This design was run with modified .lib files in place of the original ASAP7 PDK's. Gate delays, capacitances and power were changed (see the excerpt below), so these are not the results of the original ASAP7. The PDK's .lef, .gds and wire RC files are unchanged.

--- src/rtl/ps2_host_tx.sv ---
// ps2_host_tx: host-to-device PS/2 command transmitter driving open-collector pull-low enables.
// Define PS2_TX_RETRY_EN to retry a NACKed or timed-out byte up to two more times.
module ps2_host_tx #(
  parameter int unsigned INHIBIT_CYCLES = 12000,
  parameter int unsigned TIMEOUT_CYCLES = 2000000,
  parameter int unsigned FILTER_LEN     = 8
) (
  input  logic       clk,
  input  logic       rst,
  input  logic       tx_start,
  input  logic [7:0] tx_data,
  input  logic       ps2_clk_in,
  input  logic       ps2_data_in,
  output logic       ps2_clk_oe,
  output logic       ps2_data_oe,
  output logic       busy,
  output logic       done,
  output logic       err,
  output logic [1:0] err_code
);

  localparam int unsigned INH_W = $clog2(INHIBIT_CYCLES + 1);
  localparam int unsigned TO_W  = $clog2(TIMEOUT_CYCLES + 1);
  localparam int unsigned FLT_W = $clog2(FILTER_LEN + 1);

  typedef enum logic [2:0] {
    S_IDLE,
    S_INHIBIT,
    S_REQ,
    S_SEND,
    S_ACK,
    S_WAIT_IDLE
  } state_e;

  logic             clk_meta_q, clk_meta_d;
  logic             clk_sync_q, clk_sync_d;
  logic             data_meta_q, data_meta_d;
  logic             data_sync_q, data_sync_d;
  logic             clk_flt_q, clk_flt_d;
  logic [FLT_W-1:0] flt_cnt_q, flt_cnt_d;
  logic             fall_q, fall_d;

  state_e           state_q, state_d;
  logic [INH_W-1:0] inh_cnt_q, inh_cnt_d;
  logic [TO_W-1:0]  to_cnt_q, to_cnt_d;
  logic [3:0]       bit_idx_q, bit_idx_d;
  logic [10:0]      shift_q, shift_d;
  logic             nack_q, nack_d;
  logic             clk_oe_q, clk_oe_d;
  logic             data_oe_q, data_oe_d;
  logic             busy_q, busy_d;
  logic             done_q, done_d;
  logic             err_q, err_d;
  logic [1:0]       err_code_q, err_code_d;
`ifdef PS2_TX_RETRY_EN
  logic [1:0]       retry_q, retry_d;
`endif

  logic             to_hit;
  logic             fin;
  logic [1:0]       fin_code;
  logic             retry_now;

  assign ps2_clk_oe  = clk_oe_q;
  assign ps2_data_oe = data_oe_q;
  assign busy        = busy_q;
  assign done        = done_q;
  assign err         = err_q;
  assign err_code    = err_code_q;

  always_comb begin
    clk_meta_d  = ps2_clk_in;
    clk_sync_d  = clk_meta_q;
    data_meta_d = ps2_data_in;
    data_sync_d = data_meta_q;
  end

  // The filtered clock only follows after FILTER_LEN disagreeing samples in a row.
  always_comb begin
    flt_cnt_d = '0;
    clk_flt_d = clk_flt_q;
    if (clk_sync_q != clk_flt_q) begin
      if (flt_cnt_q == FLT_W'(FILTER_LEN - 1)) begin
        clk_flt_d = clk_sync_q;
      end else begin
        flt_cnt_d = flt_cnt_q + 1'b1;
      end
    end
    fall_d = clk_flt_q & ~clk_flt_d;
  end

  assign to_hit = (to_cnt_q == TO_W'(TIMEOUT_CYCLES - 1));

  always_comb begin
    state_d    = state_q;
    inh_cnt_d  = inh_cnt_q;
    to_cnt_d   = to_cnt_q;
    bit_idx_d  = bit_idx_q;
    shift_d    = shift_q;
    nack_d     = nack_q;
    clk_oe_d   = 1'b0;
    data_oe_d  = 1'b0;
    busy_d     = busy_q;
    done_d     = 1'b0;
    err_d      = 1'b0;
    err_code_d = 2'd0;
    fin        = 1'b0;
    fin_code   = 2'd0;
    retry_now  = 1'b0;
`ifdef PS2_TX_RETRY_EN
    retry_d    = retry_q;
`endif

    unique case (state_q)
      S_IDLE: begin
        if (tx_start && !done_q) begin
          state_d   = S_INHIBIT;
          inh_cnt_d = '0;
          shift_d   = {1'b1, ~^tx_data, tx_data, 1'b0};
          busy_d    = 1'b1;
          clk_oe_d  = 1'b1;
`ifdef PS2_TX_RETRY_EN
          retry_d   = 2'd0;
`endif
        end
      end

      // Start bit overlaps the last inhibit cycle before clock release.
      S_INHIBIT: begin
        clk_oe_d = 1'b1;
        if (inh_cnt_q == INH_W'(INHIBIT_CYCLES)) begin
          state_d   = S_REQ;
          to_cnt_d  = '0;
          clk_oe_d  = 1'b0;
          data_oe_d = 1'b1;
        end else begin
          inh_cnt_d = inh_cnt_q + 1'b1;
          data_oe_d = (inh_cnt_q == INH_W'(INHIBIT_CYCLES - 1));
        end
      end

      S_REQ: begin
        data_oe_d = 1'b1;
        if (fall_q) begin
          state_d   = S_SEND;
          bit_idx_d = 4'd1;
          data_oe_d = ~shift_q[1];
          to_cnt_d  = '0;
        end else if (to_hit) begin
          fin      = 1'b1;
          fin_code = 2'd2;
        end else begin
          to_cnt_d = to_cnt_q + 1'b1;
        end
      end

      S_SEND: begin
        data_oe_d = ~shift_q[bit_idx_q];
        if (fall_q) begin
          to_cnt_d = '0;
          if (bit_idx_q == 4'd10) begin
            state_d   = S_ACK;
            nack_d    = data_sync_q;
            data_oe_d = 1'b0;
          end else begin
            bit_idx_d = bit_idx_q + 4'd1;
            data_oe_d = ~shift_q[bit_idx_d];
          end
        end else if (to_hit) begin
          fin      = 1'b1;
          fin_code = 2'd2;
        end else begin
          to_cnt_d = to_cnt_q + 1'b1;
        end
      end

      S_ACK: begin
        state_d  = S_WAIT_IDLE;
        to_cnt_d = '0;
      end

      S_WAIT_IDLE: begin
        if (to_hit) begin
          fin      = 1'b1;
          fin_code = 2'd2;
        end else if (clk_flt_q && data_sync_q) begin
          fin      = 1'b1;
          fin_code = nack_q ? 2'd1 : 2'd0;
        end else begin
          to_cnt_d = fall_q ? '0 : to_cnt_q + 1'b1;
        end
      end

      default: begin
        state_d = S_IDLE;
      end
    endcase

`ifdef PS2_TX_RETRY_EN
    retry_now = fin && (fin_code != 2'd0) && (retry_q != 2'd2);
`endif

    if (retry_now) begin
      state_d   = S_INHIBIT;
      inh_cnt_d = '0;
      to_cnt_d  = '0;
      clk_oe_d  = 1'b1;
      data_oe_d = 1'b0;
`ifdef PS2_TX_RETRY_EN
      retry_d   = retry_q + 2'd1;
`endif
    end else if (fin) begin
      state_d    = S_IDLE;
      to_cnt_d   = '0;
      clk_oe_d   = 1'b0;
      data_oe_d  = 1'b0;
      busy_d     = 1'b0;
      done_d     = 1'b1;
      err_d      = (fin_code != 2'd0);
      err_code_d = fin_code;
    end
  end

  always_ff @(posedge clk) begin
    if (rst) begin
      clk_meta_q  <= 1'b1;
      clk_sync_q  <= 1'b1;
      data_meta_q <= 1'b1;
      data_sync_q <= 1'b1;
      clk_flt_q   <= 1'b1;
      flt_cnt_q   <= '0;
      fall_q      <= 1'b0;
      state_q     <= S_IDLE;
      inh_cnt_q   <= '0;
      to_cnt_q    <= '0;
      bit_idx_q   <= '0;
      shift_q     <= '0;
      nack_q      <= 1'b0;
      clk_oe_q    <= 1'b0;
      data_oe_q   <= 1'b0;
      busy_q      <= 1'b0;
      done_q      <= 1'b0;
      err_q       <= 1'b0;
      err_code_q  <= 2'd0;
`ifdef PS2_TX_RETRY_EN
      retry_q     <= 2'd0;
`endif
    end else begin
      clk_meta_q  <= clk_meta_d;
      clk_sync_q  <= clk_sync_d;
      data_meta_q <= data_meta_d;
      data_sync_q <= data_sync_d;
      clk_flt_q   <= clk_flt_d;
      flt_cnt_q   <= flt_cnt_d;
      fall_q      <= fall_d;
      state_q     <= state_d;
      inh_cnt_q   <= inh_cnt_d;
      to_cnt_q    <= to_cnt_d;
      bit_idx_q   <= bit_idx_d;
      shift_q     <= shift_d;
      nack_q      <= nack_d;
      clk_oe_q    <= clk_oe_d;
      data_oe_q   <= data_oe_d;
      busy_q      <= busy_d;
      done_q      <= done_d;
      err_q       <= err_d;
      err_code_q  <= err_code_d;
`ifdef PS2_TX_RETRY_EN
      retry_q     <= retry_d;
`endif
    end
  end

endmodule

--- config.mk ---
export PLATFORM = asap7
export DESIGN_NAME = ps2_host_tx
export DESIGN_NICKNAME = d
export VERILOG_FILES = /design/src/rtl/ps2_host_tx.sv
export SDC_FILE = /design/constraint.sdc
export NUM_CORES = 1
export LEC_CHECK = 0
export BC_NLDM_LIB_FILES = /design/modified/asap7sc7p5t_AO_RVT_FF_nldm_211120.lib /design/modified/asap7sc7p5t_INVBUF_RVT_FF_nldm_220122.lib /design/modified/asap7sc7p5t_OA_RVT_FF_nldm_211120.lib /design/modified/asap7sc7p5t_SIMPLE_RVT_FF_nldm_211120.lib /design/modified/asap7sc7p5t_SEQ_RVT_FF_nldm_220123.lib
export BUFFER_PORTS_ARGS = -buffer_cell BUFx2_ASAP7_75t_R
export CELL_PAD_IN_SITES_DETAIL_PLACEMENT = 0
export CELL_PAD_IN_SITES_GLOBAL_PLACEMENT = 1
export CORE_UTILIZATION = 54
export CORNER = BC
export CTS_BUF_LIST = BUFx8_ASAP7_75t_R
export CTS_CLUSTER_SIZE = 10
export DETAILED_ROUTE_END_ITERATION = 7
export HOLD_SLACK_MARGIN = 15.0
export PLACE_DENSITY = 0.92
export SYNTH_ARGS = -nofsm -noshare
export SYNTH_HDL_FRONTEND = slang
export SYNTH_SLANG_ARGS = --single-unit
--- constraint.sdc ---
# times in ps, capacitances in fF
create_clock -name clk -period 910 [get_ports clk]
set_input_delay 182 -clock clk [delete_from_list [all_inputs] [get_ports clk]]
set_output_delay 182 -clock clk [all_outputs]
set_load 2 [all_outputs]
--- asap7_excerpts/config.mk ---
# Some lines of asap7/config.mk
# A value set with ?= is a default, which the design's own settings replace.
export DONT_USE_CELLS          = *x1p*_ASAP7* *xp*_ASAP7*
export DONT_USE_CELLS          += SDF* ICG*
export PLACE_DENSITY ?= 0.60
export MIN_ROUTING_LAYER       ?= M2
export MIN_CLK_ROUTING_LAYER   ?= M4
export MAX_ROUTING_LAYER       ?= M7
--- asap7_excerpts/tech.lef ---
# Some lines of asap7/lef/asap7_tech_1x_201209.lef
LAYER M1
  TYPE ROUTING ;
  DIRECTION VERTICAL ;
  PITCH 0.036 ;
  WIDTH 0.018 ;
END M1
LAYER M2
  TYPE ROUTING ;
  DIRECTION HORIZONTAL ;
  WIDTH 0.018 ;
  PITCH 0.045 0.036 ;
END M2
LAYER M3
  TYPE ROUTING ;
  DIRECTION VERTICAL ;
  PITCH 0.036 ;
  WIDTH 0.018 ;
END M3
LAYER M4
  TYPE ROUTING ;
  DIRECTION HORIZONTAL ;
  PITCH 0.048 ;
  WIDTH 0.024 ;
END M4
LAYER M5
  TYPE ROUTING ;
  DIRECTION VERTICAL ;
  PITCH 0.048 ;
  WIDTH 0.024 ;
END M5
LAYER M6
  TYPE ROUTING ;
  DIRECTION HORIZONTAL ;
  PITCH 0.064 ;
  WIDTH 0.032 ;
END M6
LAYER M7
  TYPE ROUTING ;
  DIRECTION VERTICAL ;
  PITCH 0.064 ;
  WIDTH 0.032 ;
  TYPE ROUTING ;
  DIRECTION VERTICAL ;
END M7
# Some lines of asap7/lef/asap7sc7p5t_28_R_1x_220121a.lef
SITE asap7sc7p5t
  CLASS CORE ;
  SIZE 0.054 BY 0.270 ;
END asap7sc7p5t
--- asap7_excerpts/setRC.tcl ---
# Some lines of asap7/setRC.tcl
# Resistance in kohm and capacitance in fF, per um of wire. Final timing uses extracted values instead.
set_layer_rc -layer M2 -resistance 4.62311E-02 -capacitance 1.84542E-01
set_layer_rc -layer M3 -resistance 3.63251E-02 -capacitance 1.53955E-01
set_layer_rc -layer M4 -resistance 2.03083E-02 -capacitance 1.89434E-01
set_layer_rc -layer M5 -resistance 1.93005E-02 -capacitance 1.71593E-01
set_layer_rc -layer M6 -resistance 1.18619E-02 -capacitance 1.76146E-01
set_layer_rc -layer M7 -resistance 1.25311E-02 -capacitance 1.47030E-01
set_wire_rc -signal -resistance 3.23151E-02 -capacitance 1.73323E-01
set_wire_rc -clock -resistance 5.13971E-02 -capacitance 1.44549E-01
--- asap7_excerpts/modified/cells.lib ---
/* modified .lib (not the original values) */
/* An excerpt, not the whole library; the values are the modified ones that the flow read. Cells:
   for some kinds of gate, the type with the most total area after synthesis. Some cells of the
   worst setup path after layout are included. Delay tables are given for some arcs of that path,
   cut to the rows and columns near its slews and loads. Of an arc's conditions, only those that set
   its delay on the path are kept. The other tables are samples, cut to their first index points.
   Units and nominal conditions, the same in each file, are given once. Other cells, attributes and
   tables are omitted. */
/* /design/modified/asap7sc7p5t_AO_RVT_FF_nldm_211120.lib (modified) */
library (asap7sc7p5t_AO_RVT_FF_nldm_211120) {
  delay_model : table_lookup;
  capacitive_load_unit (1,ff);
  leakage_power_unit : "1pW";
  time_unit : "1ps";
  voltage_unit : "1V";
  nom_voltage : 0.77;
  lu_table_template (delay_template_7x7_x1) {
    variable_1 : input_net_transition;
    variable_2 : total_output_net_capacitance;
  }
  cell (AO31x2_ASAP7_75t_R) {
    area : 0.23328;
    leakage_power () {
      value : 150.237;
    }
    pin (Y) {
      direction : output;
      function : "(A1 * A2 * A3) + (B)";
      max_capacitance : 92.16;
      timing () {
        related_pin : "A1";
        timing_sense : positive_unate;
        timing_type : combinational;
        cell_rise (delay_template_7x7_x1) {
          index_1 ("5, 10, 20");
          index_2 ("1.44, 2.88");
          values ( \
            "29.6535, 34.5804", \
            "32.3495, 37.2774", \
            "37.1386, 42.0707" \
          );
        }
      }
    }
    pin (A1) {
      direction : input;
      capacitance : 1.54576;
      rise_capacitance : 1.5253;
      fall_capacitance : 1.54576;
    }
    pin (A2) {
      direction : input;
      capacitance : 1.44709;
      rise_capacitance : 1.44709;
      fall_capacitance : 1.44504;
    }
    pin (A3) {
      direction : input;
      capacitance : 1.4345;
      rise_capacitance : 1.4345;
      fall_capacitance : 1.43254;
    }
    pin (B) {
      direction : input;
      capacitance : 1.24496;
      rise_capacitance : 1.24496;
      fall_capacitance : 1.24411;
    }
  }
}
/* /design/modified/asap7sc7p5t_INVBUF_RVT_FF_nldm_220122.lib (modified) */
library (asap7sc7p5t_INVBUF_RVT_FF_nldm_211120) {
  lu_table_template (delay_template_7x7_x1) {
    variable_1 : input_net_transition;
    variable_2 : total_output_net_capacitance;
  }
  cell (BUFx2_ASAP7_75t_R) {
    area : 0.0729;
    leakage_power () {
      value : 181.785;
    }
    pin (Y) {
      direction : output;
      function : "A";
      max_capacitance : 92.16;
      timing () {
        related_pin : "A";
        timing_sense : positive_unate;
        timing_type : combinational;
        cell_rise (delay_template_7x7_x1) {
          index_1 ("5, 10, 20");
          index_2 ("5.76, 11.52");
          values ( \
            "20.0168, 28.0872", \
            "21.6169, 29.6859", \
            "24.4331, 32.5009" \
          );
        }
      }
    }
    pin (A) {
      direction : input;
      capacitance : 0.605894;
      rise_capacitance : 0.605894;
      fall_capacitance : 0.605541;
    }
  }
  cell (INVx1_ASAP7_75t_R) {
    area : 0.04374;
    leakage_power () {
      value : 49.2505;
    }
    pin (Y) {
      direction : output;
      function : "!A";
      max_capacitance : 46.08;
      timing () {
        related_pin : "A";
        timing_sense : negative_unate;
        timing_type : combinational;
        cell_fall (delay_template_7x7_x1) {
          index_1 ("20, 40");
          index_2 ("11.52, 23.04, 46.08");
          values ( \
            "48.5539, 86.0605, 160.997", \
            "57.6787, 95.1352, 169.942" \
          );
        }
      }
    }
    pin (A) {
      direction : input;
      capacitance : 0.724739;
      rise_capacitance : 0.724699;
      fall_capacitance : 0.724739;
    }
  }
}
/* /design/modified/asap7sc7p5t_OA_RVT_FF_nldm_211120.lib (modified) */
library (asap7sc7p5t_OA_RVT_FF_nldm_211120) {
  lu_table_template (delay_template_7x7_x1) {
    variable_1 : input_net_transition;
    variable_2 : total_output_net_capacitance;
  }
  power_lut_template (power_template_7x7_x1) {
    variable_1 : input_transition_time;
    variable_2 : total_output_net_capacitance;
  }
  cell (OA211x2_ASAP7_75t_R) {
    area : 0.11664;
    leakage_power () {
      value : 194.47;
    }
    pin (Y) {
      direction : output;
      function : "(A1 * B * C) + (A2 * B * C)";
      max_capacitance : 92.16;
      timing () {
        related_pin : "B";
        timing_sense : positive_unate;
        timing_type : combinational;
        when : "(A1 * A2 * C)";
        cell_fall (delay_template_7x7_x1) {
          index_1 ("80, 160");
          index_2 ("5.76, 11.52");
          values ( \
            "101.232, 115.185", \
            "132.294, 147.09" \
          );
        }
      }
      timing () {
        related_pin : "C";
        timing_sense : positive_unate;
        timing_type : combinational;
        when : "(A1 * A2 * B)";
        cell_fall (delay_template_7x7_x1) {
          index_1 ("80, 160");
          index_2 ("1.44, 2.88, 5.76");
          values ( \
            "91.4779, 97.0479, 105.631", \
            "122.814, 128.942, 138.307" \
          );
        }
      }
      internal_power () {
        related_pin : "C";
        when : "(!A1 * A2 * B)";
        rise_power (power_template_7x7_x1) {
          index_1 ("5, 10, 20");
          index_2 ("1.44, 2.88");
          values ( \
            "0.261221, 0.26805", \
            "0.258798, 0.265396", \
            "0.255792, 0.261365" \
          );
        }
      }
    }
    pin (A1) {
      direction : input;
      capacitance : 0.595283;
      rise_capacitance : 0.590303;
      fall_capacitance : 0.595283;
    }
    pin (A2) {
      direction : input;
      capacitance : 0.627461;
      rise_capacitance : 0.627074;
      fall_capacitance : 0.627461;
    }
    pin (B) {
      direction : input;
      capacitance : 0.480719;
      rise_capacitance : 0.480719;
      fall_capacitance : 0.47332;
    }
    pin (C) {
      direction : input;
      capacitance : 0.491987;
      rise_capacitance : 0.491987;
      fall_capacitance : 0.483056;
    }
  }
  cell (OA21x2_ASAP7_75t_R) {
    area : 0.10206;
    pin (Y) {
      direction : output;
      function : "(A1 * B) + (A2 * B)";
      max_capacitance : 92.16;
      timing () {
        related_pin : "B";
        timing_sense : positive_unate;
        timing_type : combinational;
        when : "(A1 * !A2)";
        cell_fall (delay_template_7x7_x1) {
          index_1 ("40, 80, 160");
          index_2 ("11.52, 23.04");
          values ( \
            "62.4153, 86.5091", \
            "74.3784, 98.5977", \
            "91.2188, 115.468" \
          );
        }
      }
    }
    pin (A1) {
      direction : input;
      capacitance : 0.680193;
      rise_capacitance : 0.671132;
      fall_capacitance : 0.680193;
    }
    pin (A2) {
      direction : input;
      capacitance : 0.713339;
      rise_capacitance : 0.713339;
      fall_capacitance : 0.713263;
    }
    pin (B) {
      direction : input;
      capacitance : 0.699953;
      rise_capacitance : 0.699953;
      fall_capacitance : 0.692177;
    }
  }
}
/* /design/modified/asap7sc7p5t_SIMPLE_RVT_FF_nldm_211120.lib (modified) */
library (asap7sc7p5t_SIMPLE_RVT_FF_nldm_250407) {
  lu_table_template (delay_template_7x7) {
    variable_1 : input_net_transition;
    variable_2 : total_output_net_capacitance;
  }
  power_lut_template (power_template_7x7) {
    variable_1 : input_transition_time;
    variable_2 : total_output_net_capacitance;
  }
  cell (AND3x1_ASAP7_75t_R) {
    area : 0.08748;
    cell_leakage_power : 81.2477;
    leakage_power () {
      value : 81.2477;
    }
    pin (Y) {
      direction : output;
      function : "(A * B * C)";
      max_capacitance : 46.08;
      timing () {
        related_pin : "A";
        timing_sense : positive_unate;
        timing_type : combinational;
        cell_rise (delay_template_7x7) {
          index_1 ("5, 10");
          index_2 ("0.72, 1.44, 2.88");
          values ( \
            "23.7309, 27.5878, 34.1736", \
            "25.6228, 29.4582, 36.0339" \
          );
        }
      }
      internal_power () {
        related_pin : "C";
        rise_power (power_template_7x7) {
          index_1 ("5, 10, 20");
          index_2 ("0.72, 1.44, 2.88");
          values ( \
            "0.311427, 0.319885, 0.33009", \
            "0.302244, 0.310611, 0.320848", \
            "0.293724, 0.299197, 0.308317" \
          );
        }
      }
    }
    pin (A) {
      direction : input;
      capacitance : 0.836252;
      rise_capacitance : 0.8351;
      fall_capacitance : 0.836252;
    }
    pin (B) {
      direction : input;
      capacitance : 0.783932;
      rise_capacitance : 0.783932;
      fall_capacitance : 0.769633;
    }
    pin (C) {
      direction : input;
      capacitance : 0.826134;
      rise_capacitance : 0.826134;
      fall_capacitance : 0.810852;
    }
  }
  cell (NAND2x1_ASAP7_75t_R) {
    area : 0.08748;
    cell_leakage_power : 92.0087;
    leakage_power () {
      value : 92.0087;
    }
    pin (Y) {
      direction : output;
      function : "(!A) + (!B)";
      max_capacitance : 46.08;
      timing () {
        related_pin : "A";
        timing_sense : negative_unate;
        timing_type : combinational;
        cell_rise (delay_template_7x7) {
          index_1 ("5, 10, 20");
          index_2 ("0.72, 1.44");
          values ( \
            "11.012, 13.8552", \
            "13.3395, 16.1996", \
            "17.4579, 20.8611" \
          );
        }
      }
    }
    pin (A) {
      direction : input;
      capacitance : 0.992662;
      rise_capacitance : 0.992662;
      fall_capacitance : 0.961685;
    }
    pin (B) {
      direction : input;
      capacitance : 0.994106;
      rise_capacitance : 0.992625;
      fall_capacitance : 0.994106;
    }
  }
  cell (NOR3x1_ASAP7_75t_R) {
    area : 0.16038;
    cell_leakage_power : 96.4885;
    leakage_power () {
      value : 96.4885;
    }
    pin (Y) {
      direction : output;
      function : "(!A * !B * !C)";
      max_capacitance : 46.08;
      timing () {
        related_pin : "A";
        timing_sense : negative_unate;
        timing_type : combinational;
        cell_rise (delay_template_7x7) {
          index_1 ("5, 10, 20");
          index_2 ("0.72, 1.44, 2.88");
          values ( \
            "12.5088, 16.3574, 23.7562", \
            "15.0493, 18.9495, 26.3691", \
            "18.259, 23.3931, 31.9016" \
          );
        }
      }
    }
    pin (A) {
      direction : input;
      capacitance : 1.46393;
      rise_capacitance : 1.46393;
      fall_capacitance : 1.45913;
    }
    pin (B) {
      direction : input;
      capacitance : 1.42442;
      rise_capacitance : 1.37416;
      fall_capacitance : 1.42442;
    }
    pin (C) {
      direction : input;
      capacitance : 1.38434;
      rise_capacitance : 1.32862;
      fall_capacitance : 1.38434;
    }
  }
  cell (OR3x1_ASAP7_75t_R) {
    area : 0.08748;
    cell_leakage_power : 85.9119;
    leakage_power () {
      value : 85.9119;
    }
    pin (Y) {
      direction : output;
      function : "(A) + (B) + (C)";
      max_capacitance : 46.08;
      timing () {
        related_pin : "A";
        timing_sense : positive_unate;
        timing_type : combinational;
        cell_rise (delay_template_7x7) {
          index_1 ("5, 10");
          index_2 ("0.72, 1.44, 2.88");
          values ( \
            "16.0767, 19.4264, 25.7049", \
            "18.3414, 21.6954, 27.986" \
          );
        }
      }
    }
    pin (A) {
      direction : input;
      capacitance : 0.62101;
      rise_capacitance : 0.62101;
      fall_capacitance : 0.619844;
    }
    pin (B) {
      direction : input;
      capacitance : 0.582528;
      rise_capacitance : 0.571387;
      fall_capacitance : 0.582528;
    }
    pin (C) {
      direction : input;
      capacitance : 0.613955;
      rise_capacitance : 0.601505;
      fall_capacitance : 0.613955;
    }
  }
  cell (XNOR2x2_ASAP7_75t_R) {
    area : 0.16038;
    cell_leakage_power : 172.889;
    leakage_power () {
      value : 172.889;
    }
    pin (Y) {
      direction : output;
      function : "(A * B) + (!A * !B)";
      max_capacitance : 92.16;
      timing () {
        related_pin : "A";
        timing_sense : non_unate;
        timing_type : combinational;
        cell_rise (delay_template_7x7) {
          index_1 ("5, 10");
          index_2 ("1.44, 2.88, 5.76");
          values ( \
            "25.5044, 28.2933, 33.3004", \
            "26.9256, 29.7211, 34.7231" \
          );
        }
      }
    }
    pin (A) {
      direction : input;
      capacitance : 0.974016;
      rise_capacitance : 0.968247;
      fall_capacitance : 0.974016;
    }
    pin (B) {
      direction : input;
      capacitance : 0.912906;
      rise_capacitance : 0.912906;
      fall_capacitance : 0.826395;
    }
  }
}
/* /design/modified/asap7sc7p5t_SEQ_RVT_FF_nldm_220123.lib (modified) */
library (asap7sc7p5t_SEQ_RVT_FF_nldm_220123) {
  lu_table_template (delay_template_7x7) {
    variable_1 : input_net_transition;
    variable_2 : total_output_net_capacitance;
  }
  power_lut_template (passive_power_template_7x1) {
    variable_1 : input_transition_time;
  }
  cell (DFFHQNx1_ASAP7_75t_R) {
    area : 0.2916;
    leakage_power () {
      value : 260.708;
    }
    pin (QN) {
      direction : output;
      function : "IQN";
      max_capacitance : 46.08;
      timing () {
        related_pin : "CLK";
        timing_sense : non_unate;
        timing_type : rising_edge;
        cell_rise (delay_template_7x7) {
          index_1 ("5, 10, 20");
          index_2 ("0.72, 1.44");
          values ( \
            "53.3327, 58.5962", \
            "55.8179, 61.0185", \
            "59.8689, 65.1355" \
          );
        }
      }
    }
    pin (CLK) {
      direction : input;
      capacitance : 0.631632;
      rise_capacitance : 0.626113;
      fall_capacitance : 0.631632;
      internal_power () {
        when : "(!D * !QN)";
        fall_power (passive_power_template_7x1) {
          index_1 ("5, 10");
          values ( \
            "0.759136, 0.753008" \
          );
        }
      }
    }
    pin (D) {
      direction : input;
      capacitance : 0.751833;
      rise_capacitance : 0.751833;
      fall_capacitance : 0.7493;
    }
    ff (IQN,IQNN) {
      clocked_on : "CLK";
      next_state : "!D";
    }
  }
}
(results with the modified .lib)
; Word level (Yosys, flattened, before mapping)
; Cells that the tools add are included.
[word_totals]
register_bits = 70
elab_cells = 119
[op_classes]
add_sub_neg = 4
n_lt_le_gt_ge = 2
n_eq_ne = 21
mux = 46
bitwise = 8
n_reduce_logical = 19
[ops]
columns = op, count
row1 = 21-bit two-way mux, 6
row2 = 21-bit one-hot mux with 4 select lines, 1
row3 = 14-bit equality test (second input constant), 2
row4 = 14-bit two-way mux, 2
row5 = 14-bit one-hot mux with 2 select lines, 1
row6 = 21-bit by 1-bit adder with 21-bit output (second input constant), 1
row7 = 21-bit equality test (second input constant), 1
row8 = 2-bit inequality test (second input constant), 9
row9 = 3-bit one-hot mux with 6 select lines, 1
row10 = 1-bit two-way mux, 17
row11 = 3-bit two-way mux, 5
row12 = 14-bit by 1-bit adder with 14-bit output (second input constant), 1
row13 = 4-bit two-way mux, 3
row14 = 4-bit by 5-bit < comparator with 1-bit output (second input constant), 2
row15 = 4-bit by 1-bit adder with 4-bit output (second input constant), 2
row16 = 1-bit binary-select mux with 4-bit select, 2
row17 = 4-bit one-hot mux with 2 select lines, 1
row18 = 8-bit XNOR reduction, 1
row19 = 1-bit inverter, 7
row20 = 3-bit by 2-bit equality test with 1-bit output (second input constant), 2
row21 = 3-bit equality test (second input constant), 2
row22 = 2-bit two-way mux, 3
row23 = 3-bit AND reduction, 2
row24 = 6-bit AND reduction, 1
row25 = 19 further kinds, 25

; Depth between registers and ports, before layout
[depth]
word_depth = 7
mapped_depth = 9

; Worst setup path before layout
; OpenSTA, ideal clock, no wires.
[synth_path]
path_type = input to register
start = input port rst
end = register to_cnt_q[12]
setup_ps = 19.6
arrival_time_ps = 414.8
t_required_ps = 890.4
setup_slack_ps = 475.5
cell_stages = 6
n_path_buf = 2
cell_sequence = BUFx2 INVx1 OA211x2 OA21x2 BUFx6f OA211x2
[synth_via]
elab_chain_len = 1
[synth_rtl]
columns = item, line_no
row1 = "start, declared", 9  ; input logic rst,
row2 = 2-bit OR reduction (no source line), n/a
row3 = "end signal, assigned", 258  ; to_cnt_q <= to_cnt_d;
row4 = "end, declared", 45  ; logic [TO_W-1:0] to_cnt_q, to_cnt_d;
; Every way passes these cells.
; A chain may end at the register's enable or synchronous reset.

; Worst setup path after layout
; Ends and elaborated chain as after synthesis.

; Cells and area after synthesis, for the excerpt's cell types
[synth_cell_usage]
columns = lib_cell, count, total_area_um2
row1 = DFFHQNx1, 70, 20.412
row2 = AND3x1, 43, 3.762
row3 = OA211x2, 27, 3.149
row4 = OR3x1, 34, 2.974
row5 = AO31x2, 12, 2.799
row6 = INVx1, 59, 2.581
row7 = NAND2x1, 28, 2.449
row8 = XNOR2x2, 12, 1.925
row9 = BUFx2, 23, 1.677
row10 = OA21x2, 11, 1.123
row11 = NOR3x1, 5, 0.802
row12 = other types (20), 145, 15.119
row13 = all cells, 469, 58.772

; Cell delays on the worst setup path of the routed design
; Extracted parasitics: loads include the wires, and delays are computed at the effective capacitance, not at the whole load.
[layout_launch]
path_type = input to register
port_arrival_ps = 182.0
[layout_arcs]
columns = lib_cell, pins, edges, wire_delay_in_ps, input_transition_ps, load_fF, cell_delay_ps, out_arrival_ps
row1 = BUFx2, A -> Y, rise -> rise, 0.0, 0.1, 7.07, 19.8, 201.9
row2 = INVx1, A -> Y, rise -> fall, 0.2, 26.0, 20.72, 79.3, 281.3
row3 = OA211x2, B -> Y, fall -> fall, 4.4, 157.4, 5.91, 131.5, 417.3
row4 = OA21x2, B -> Y, fall -> fall, 0.3, 47.2, 20.28, 81.1, 498.7
row5 = OA211x2, C -> Y, fall -> fall, 3.2, 106.9, 0.79, 99.4, 601.3
[layout_capture]
arrival_time_ps = 601.3
t_required_ps = 947.1
setup_slack_ps = 345.7

(results with the modified .lib)
==> summary.md <==
| Metric | Value |
|---|---|
| Ys async rst share | 0 |
| Number of synthesized register bits | 70 |
| Setup Buffers After CTS | 0 |
| Drt pass-1 iters | 4 |
| DR iter-0 viols | 105 |
| P&R area growth vs syn | 7.095% |
| Clk buf depth | 2 |
| Buf/Inv on CP | 2 |
| CP required | ~950 ps |
| Path category of the worst min-delay check | register to register |
| Multi-input gate area | 33.69 um2 |
| Number of global-route vias before repair | about 3800 |
| Primary FF master, synth | DFFHQNx1 |
| Initial Util | 0.5525 |
| YS warnings | 1 |
| Relative slew slack | 0.3599 |
| Slew @ Worst Pin | 204.8 ps |
| Port Buffers | 19 |
| Core area | around 110 um2 |
| Critical path's top delay family | compound AO/OA/AOI/OAI gates |
| Root buf cell | BUFx8 |
| Via count | approximately 4000 |
| Site Rows | 38 |
| Hold_ws | a little over 50 ps |
| H-tree levels | 3 |
| Outcome | complete, no violations |
| Final Skew | 4.026 ps |
| Cell repeated most along the worst path | OA211x2 |
| Number of fill cells | 564 |
| Max-Cap Viols | 0 |
| Chip Width | 12.43 um |
| GPL Wtd Cong | 0.5368 |
| CP max-delay cell | OA211x2 |
| CTS clk-pin slew, worst paths | 16 ps |
| Netlist Area Pre-Place | 58.77 um2 |
| Critical Path, Cell by Cell | BUFx2 > INVx1 > OA211x2 > OA21x2 > OA211x2 |
| Die Y | between 10 and 15 um |
| Endpoint type of the worst setup path | register |
| Placed insts | 537 |
| Tot GR Track Use | 0.08421 |
| Diode count | 0 |
| Final WL | 1014 um |
| Die area | 154.6 um2 |
| Power Dens Cells | 5699 mW/mm2 |
| Setup Crit Path Kind | input pin to register |
| RSZ-0062 raised after global routing | false |
| First-pass GRT wire length | 1660 um |
| Slew Viols, Final | 0 |
| Pin count of the biggest net entering global routing | 26 |
| Setup_tns | 0 ps |
| Critical Path Start Type | input pin |
| Hold_buf cts | 0 |
| Finished Layout Cells | 553 |
| Final setup vio count | 0 |
| Worst EP arrival | 601 ps |
| CTS tree | done |
| Worst-path fanout max | 25 |
| Mapped Cells | 469 |
| Wire per inst | approximately 1.8 um |
| Drc violations | 0 |
| Commonest non-fill, non-tap cell in the layout | DFFHQNx1 |
| Clock Latency Late Sink | between 40 and 50 ps |
| PostCTS Resize Cnt | 0 |
| Slowest stage delay, CP | 131 ps |
| Clk sinks | 70 |
| I/O Pins | 20 |
| Synth unique cells | 31 |
| Leakage power | slightly below 60 nW |
| DPL Wire Length | approximately 730 um |
| Sequential area share after synthesis | 0.3473 |
| Final Hold Fails | 0 |
| Final period util | 0.6201 |
| Share of cells above drive strength 1 | 0.3166 |
| Period minus WS final | 564.3 ps |
| Register area | ~20 um2 |
| Most frequent cells in the layout | DFFHQNx1 (70), INVx1 (59), AND3x1 (43), OR3x1 (34), NAND2x1 (28) |
| Final ANT Viol Nets | 0 |
| Syn_nets | 482 |
| Nets | 485 |
| TritonCTS buffer count | 9 |
| Total gr overflow | 0 |
| VDD IR max | roughly 0.0021 V |
| Max Clk Rate | between 1.5 and 2 GHz |
| Number of vias per cell | 7.156 |
| Synthesized area per cell | between 0.1 and 0.15 um2 |
[where the power goes]
group / total (mW) / internal [mW] / switching, mW
logic: 0.115 / 0.0481 / 0.0673
registers: 0.156 / 0.141 / 0.0152
clock network: 0.0874 / 0.0302 / 0.0573
[through the flow]
stage	utilization	cell area (um2)	power, mW	worst slack, ps
CTS	0.5917	62.94	0.3596	348.7
detailed placement	0.5667	60.29	0.2745	289.9
floorplan	-	58.77	0.2643	475.5
global route	0.5917	62.94	0.3692	336.7
global placement	0.5667	60.29	0.2740	294.4
finish	0.5917	62.94	0.3587	345.7
[cells in the mapped netlist, drive strengths merged, types with 2 or more instances]
cell / instances / share of area
OR5: 11 / 0.022
AO21: 21 / 0.031
XOR2: 4 / 0.011
DFFHQN: 70 / 0.35
OA211: 27 / 0.054
NOR3: 5 / 0.014
OR4: 8 / 0.014
AND2: 26 / 0.039
OAI21: 14 / 0.028
OR2: 22 / 0.034
XNOR2: 12 / 0.033
NOR2: 8 / 0.012
OA21: 11 / 0.019
BUF: 27 / 0.035
AND5: 5 / 0.0099
OR3: 34 / 0.051
INV: 59 / 0.044
NAND2: 28 / 0.042
AOI21: 6 / 0.012
AND4: 6 / 0.010
AO31: 12 / 0.048
AND3: 43 / 0.064
AO22: 4 / 0.0089
AO211: 2 / 0.0079
[final timing paths]
kind | slack [ps] | to | cells past startpoint | startpoint
setup / recovery | 346 | to_cnt_q[12]$_SDFFE_PP0P_ | 5 | rst
hold / removal | 51 | clk_sync_q$_SDFF_PP1_ | 1 | clk_meta_q$_SDFF_PP1_
setup reg to reg | 365 | to_cnt_q[12]$_SDFFE_PP0P_ | 6 | to_cnt_q[0]$_SDFFE_PP0P_
hold reg to reg | 51 | clk_sync_q$_SDFF_PP1_ | 1 | clk_meta_q$_SDFF_PP1_
[routing by layer]
| metal | global-route usage | routed length [um] |
|---|---|---|
| M2 | 0.1769 | 404 |
| M3 | 0.1757 | 515 |
| M4 | 0.03316 | 72 |
| M5 | 0.02450 | 21 |
| M6 | 0 | 0 |
| M7 | 0 | 0 |
[flip-flops by register name, indices dropped and copies added, names as in the netlist]
register,flops
nack_q,1
inh_cnt_q,14
busy,1
clk_sync_q,1
err_code,2
err,1
data_sync_q,1
state_q,3
ps2_data_oe,1
ps2_clk_oe,1
clk_flt_q,1
flt_cnt_q,4
shift_q,10
clk_meta_q,1
bit_idx_q,4
done,1
to_cnt_q,21
data_meta_q,1
fall_q,1
[area by class of cell]
class,instances,area share
Timing Repair Buffer,19,0.02201
Clock buffer,9,0.02502
Tap cell,76,0.03521
Sequential cell,70,0.3243
Multi-Input combinational cell,313,0.5353
Clock inverter,7,0.01714
Inverter,59,0.04100
[kinds of logic (layout without fill, tap and decap cells)]
group | count (synthesis) | count (layout) | share of synthesized area
and+or+nand+nor | 197 | 197 | 0.3136
AOI/OAI and AO/OA | 100 | 100 | 0.2161
buffers and inverters | 86 | 94 | 0.07938
DFF | 70 | 70 | 0.3473
xor gates and xnor gates | 16 | 16 | 0.04366
(Power assumes the default switching activity.)
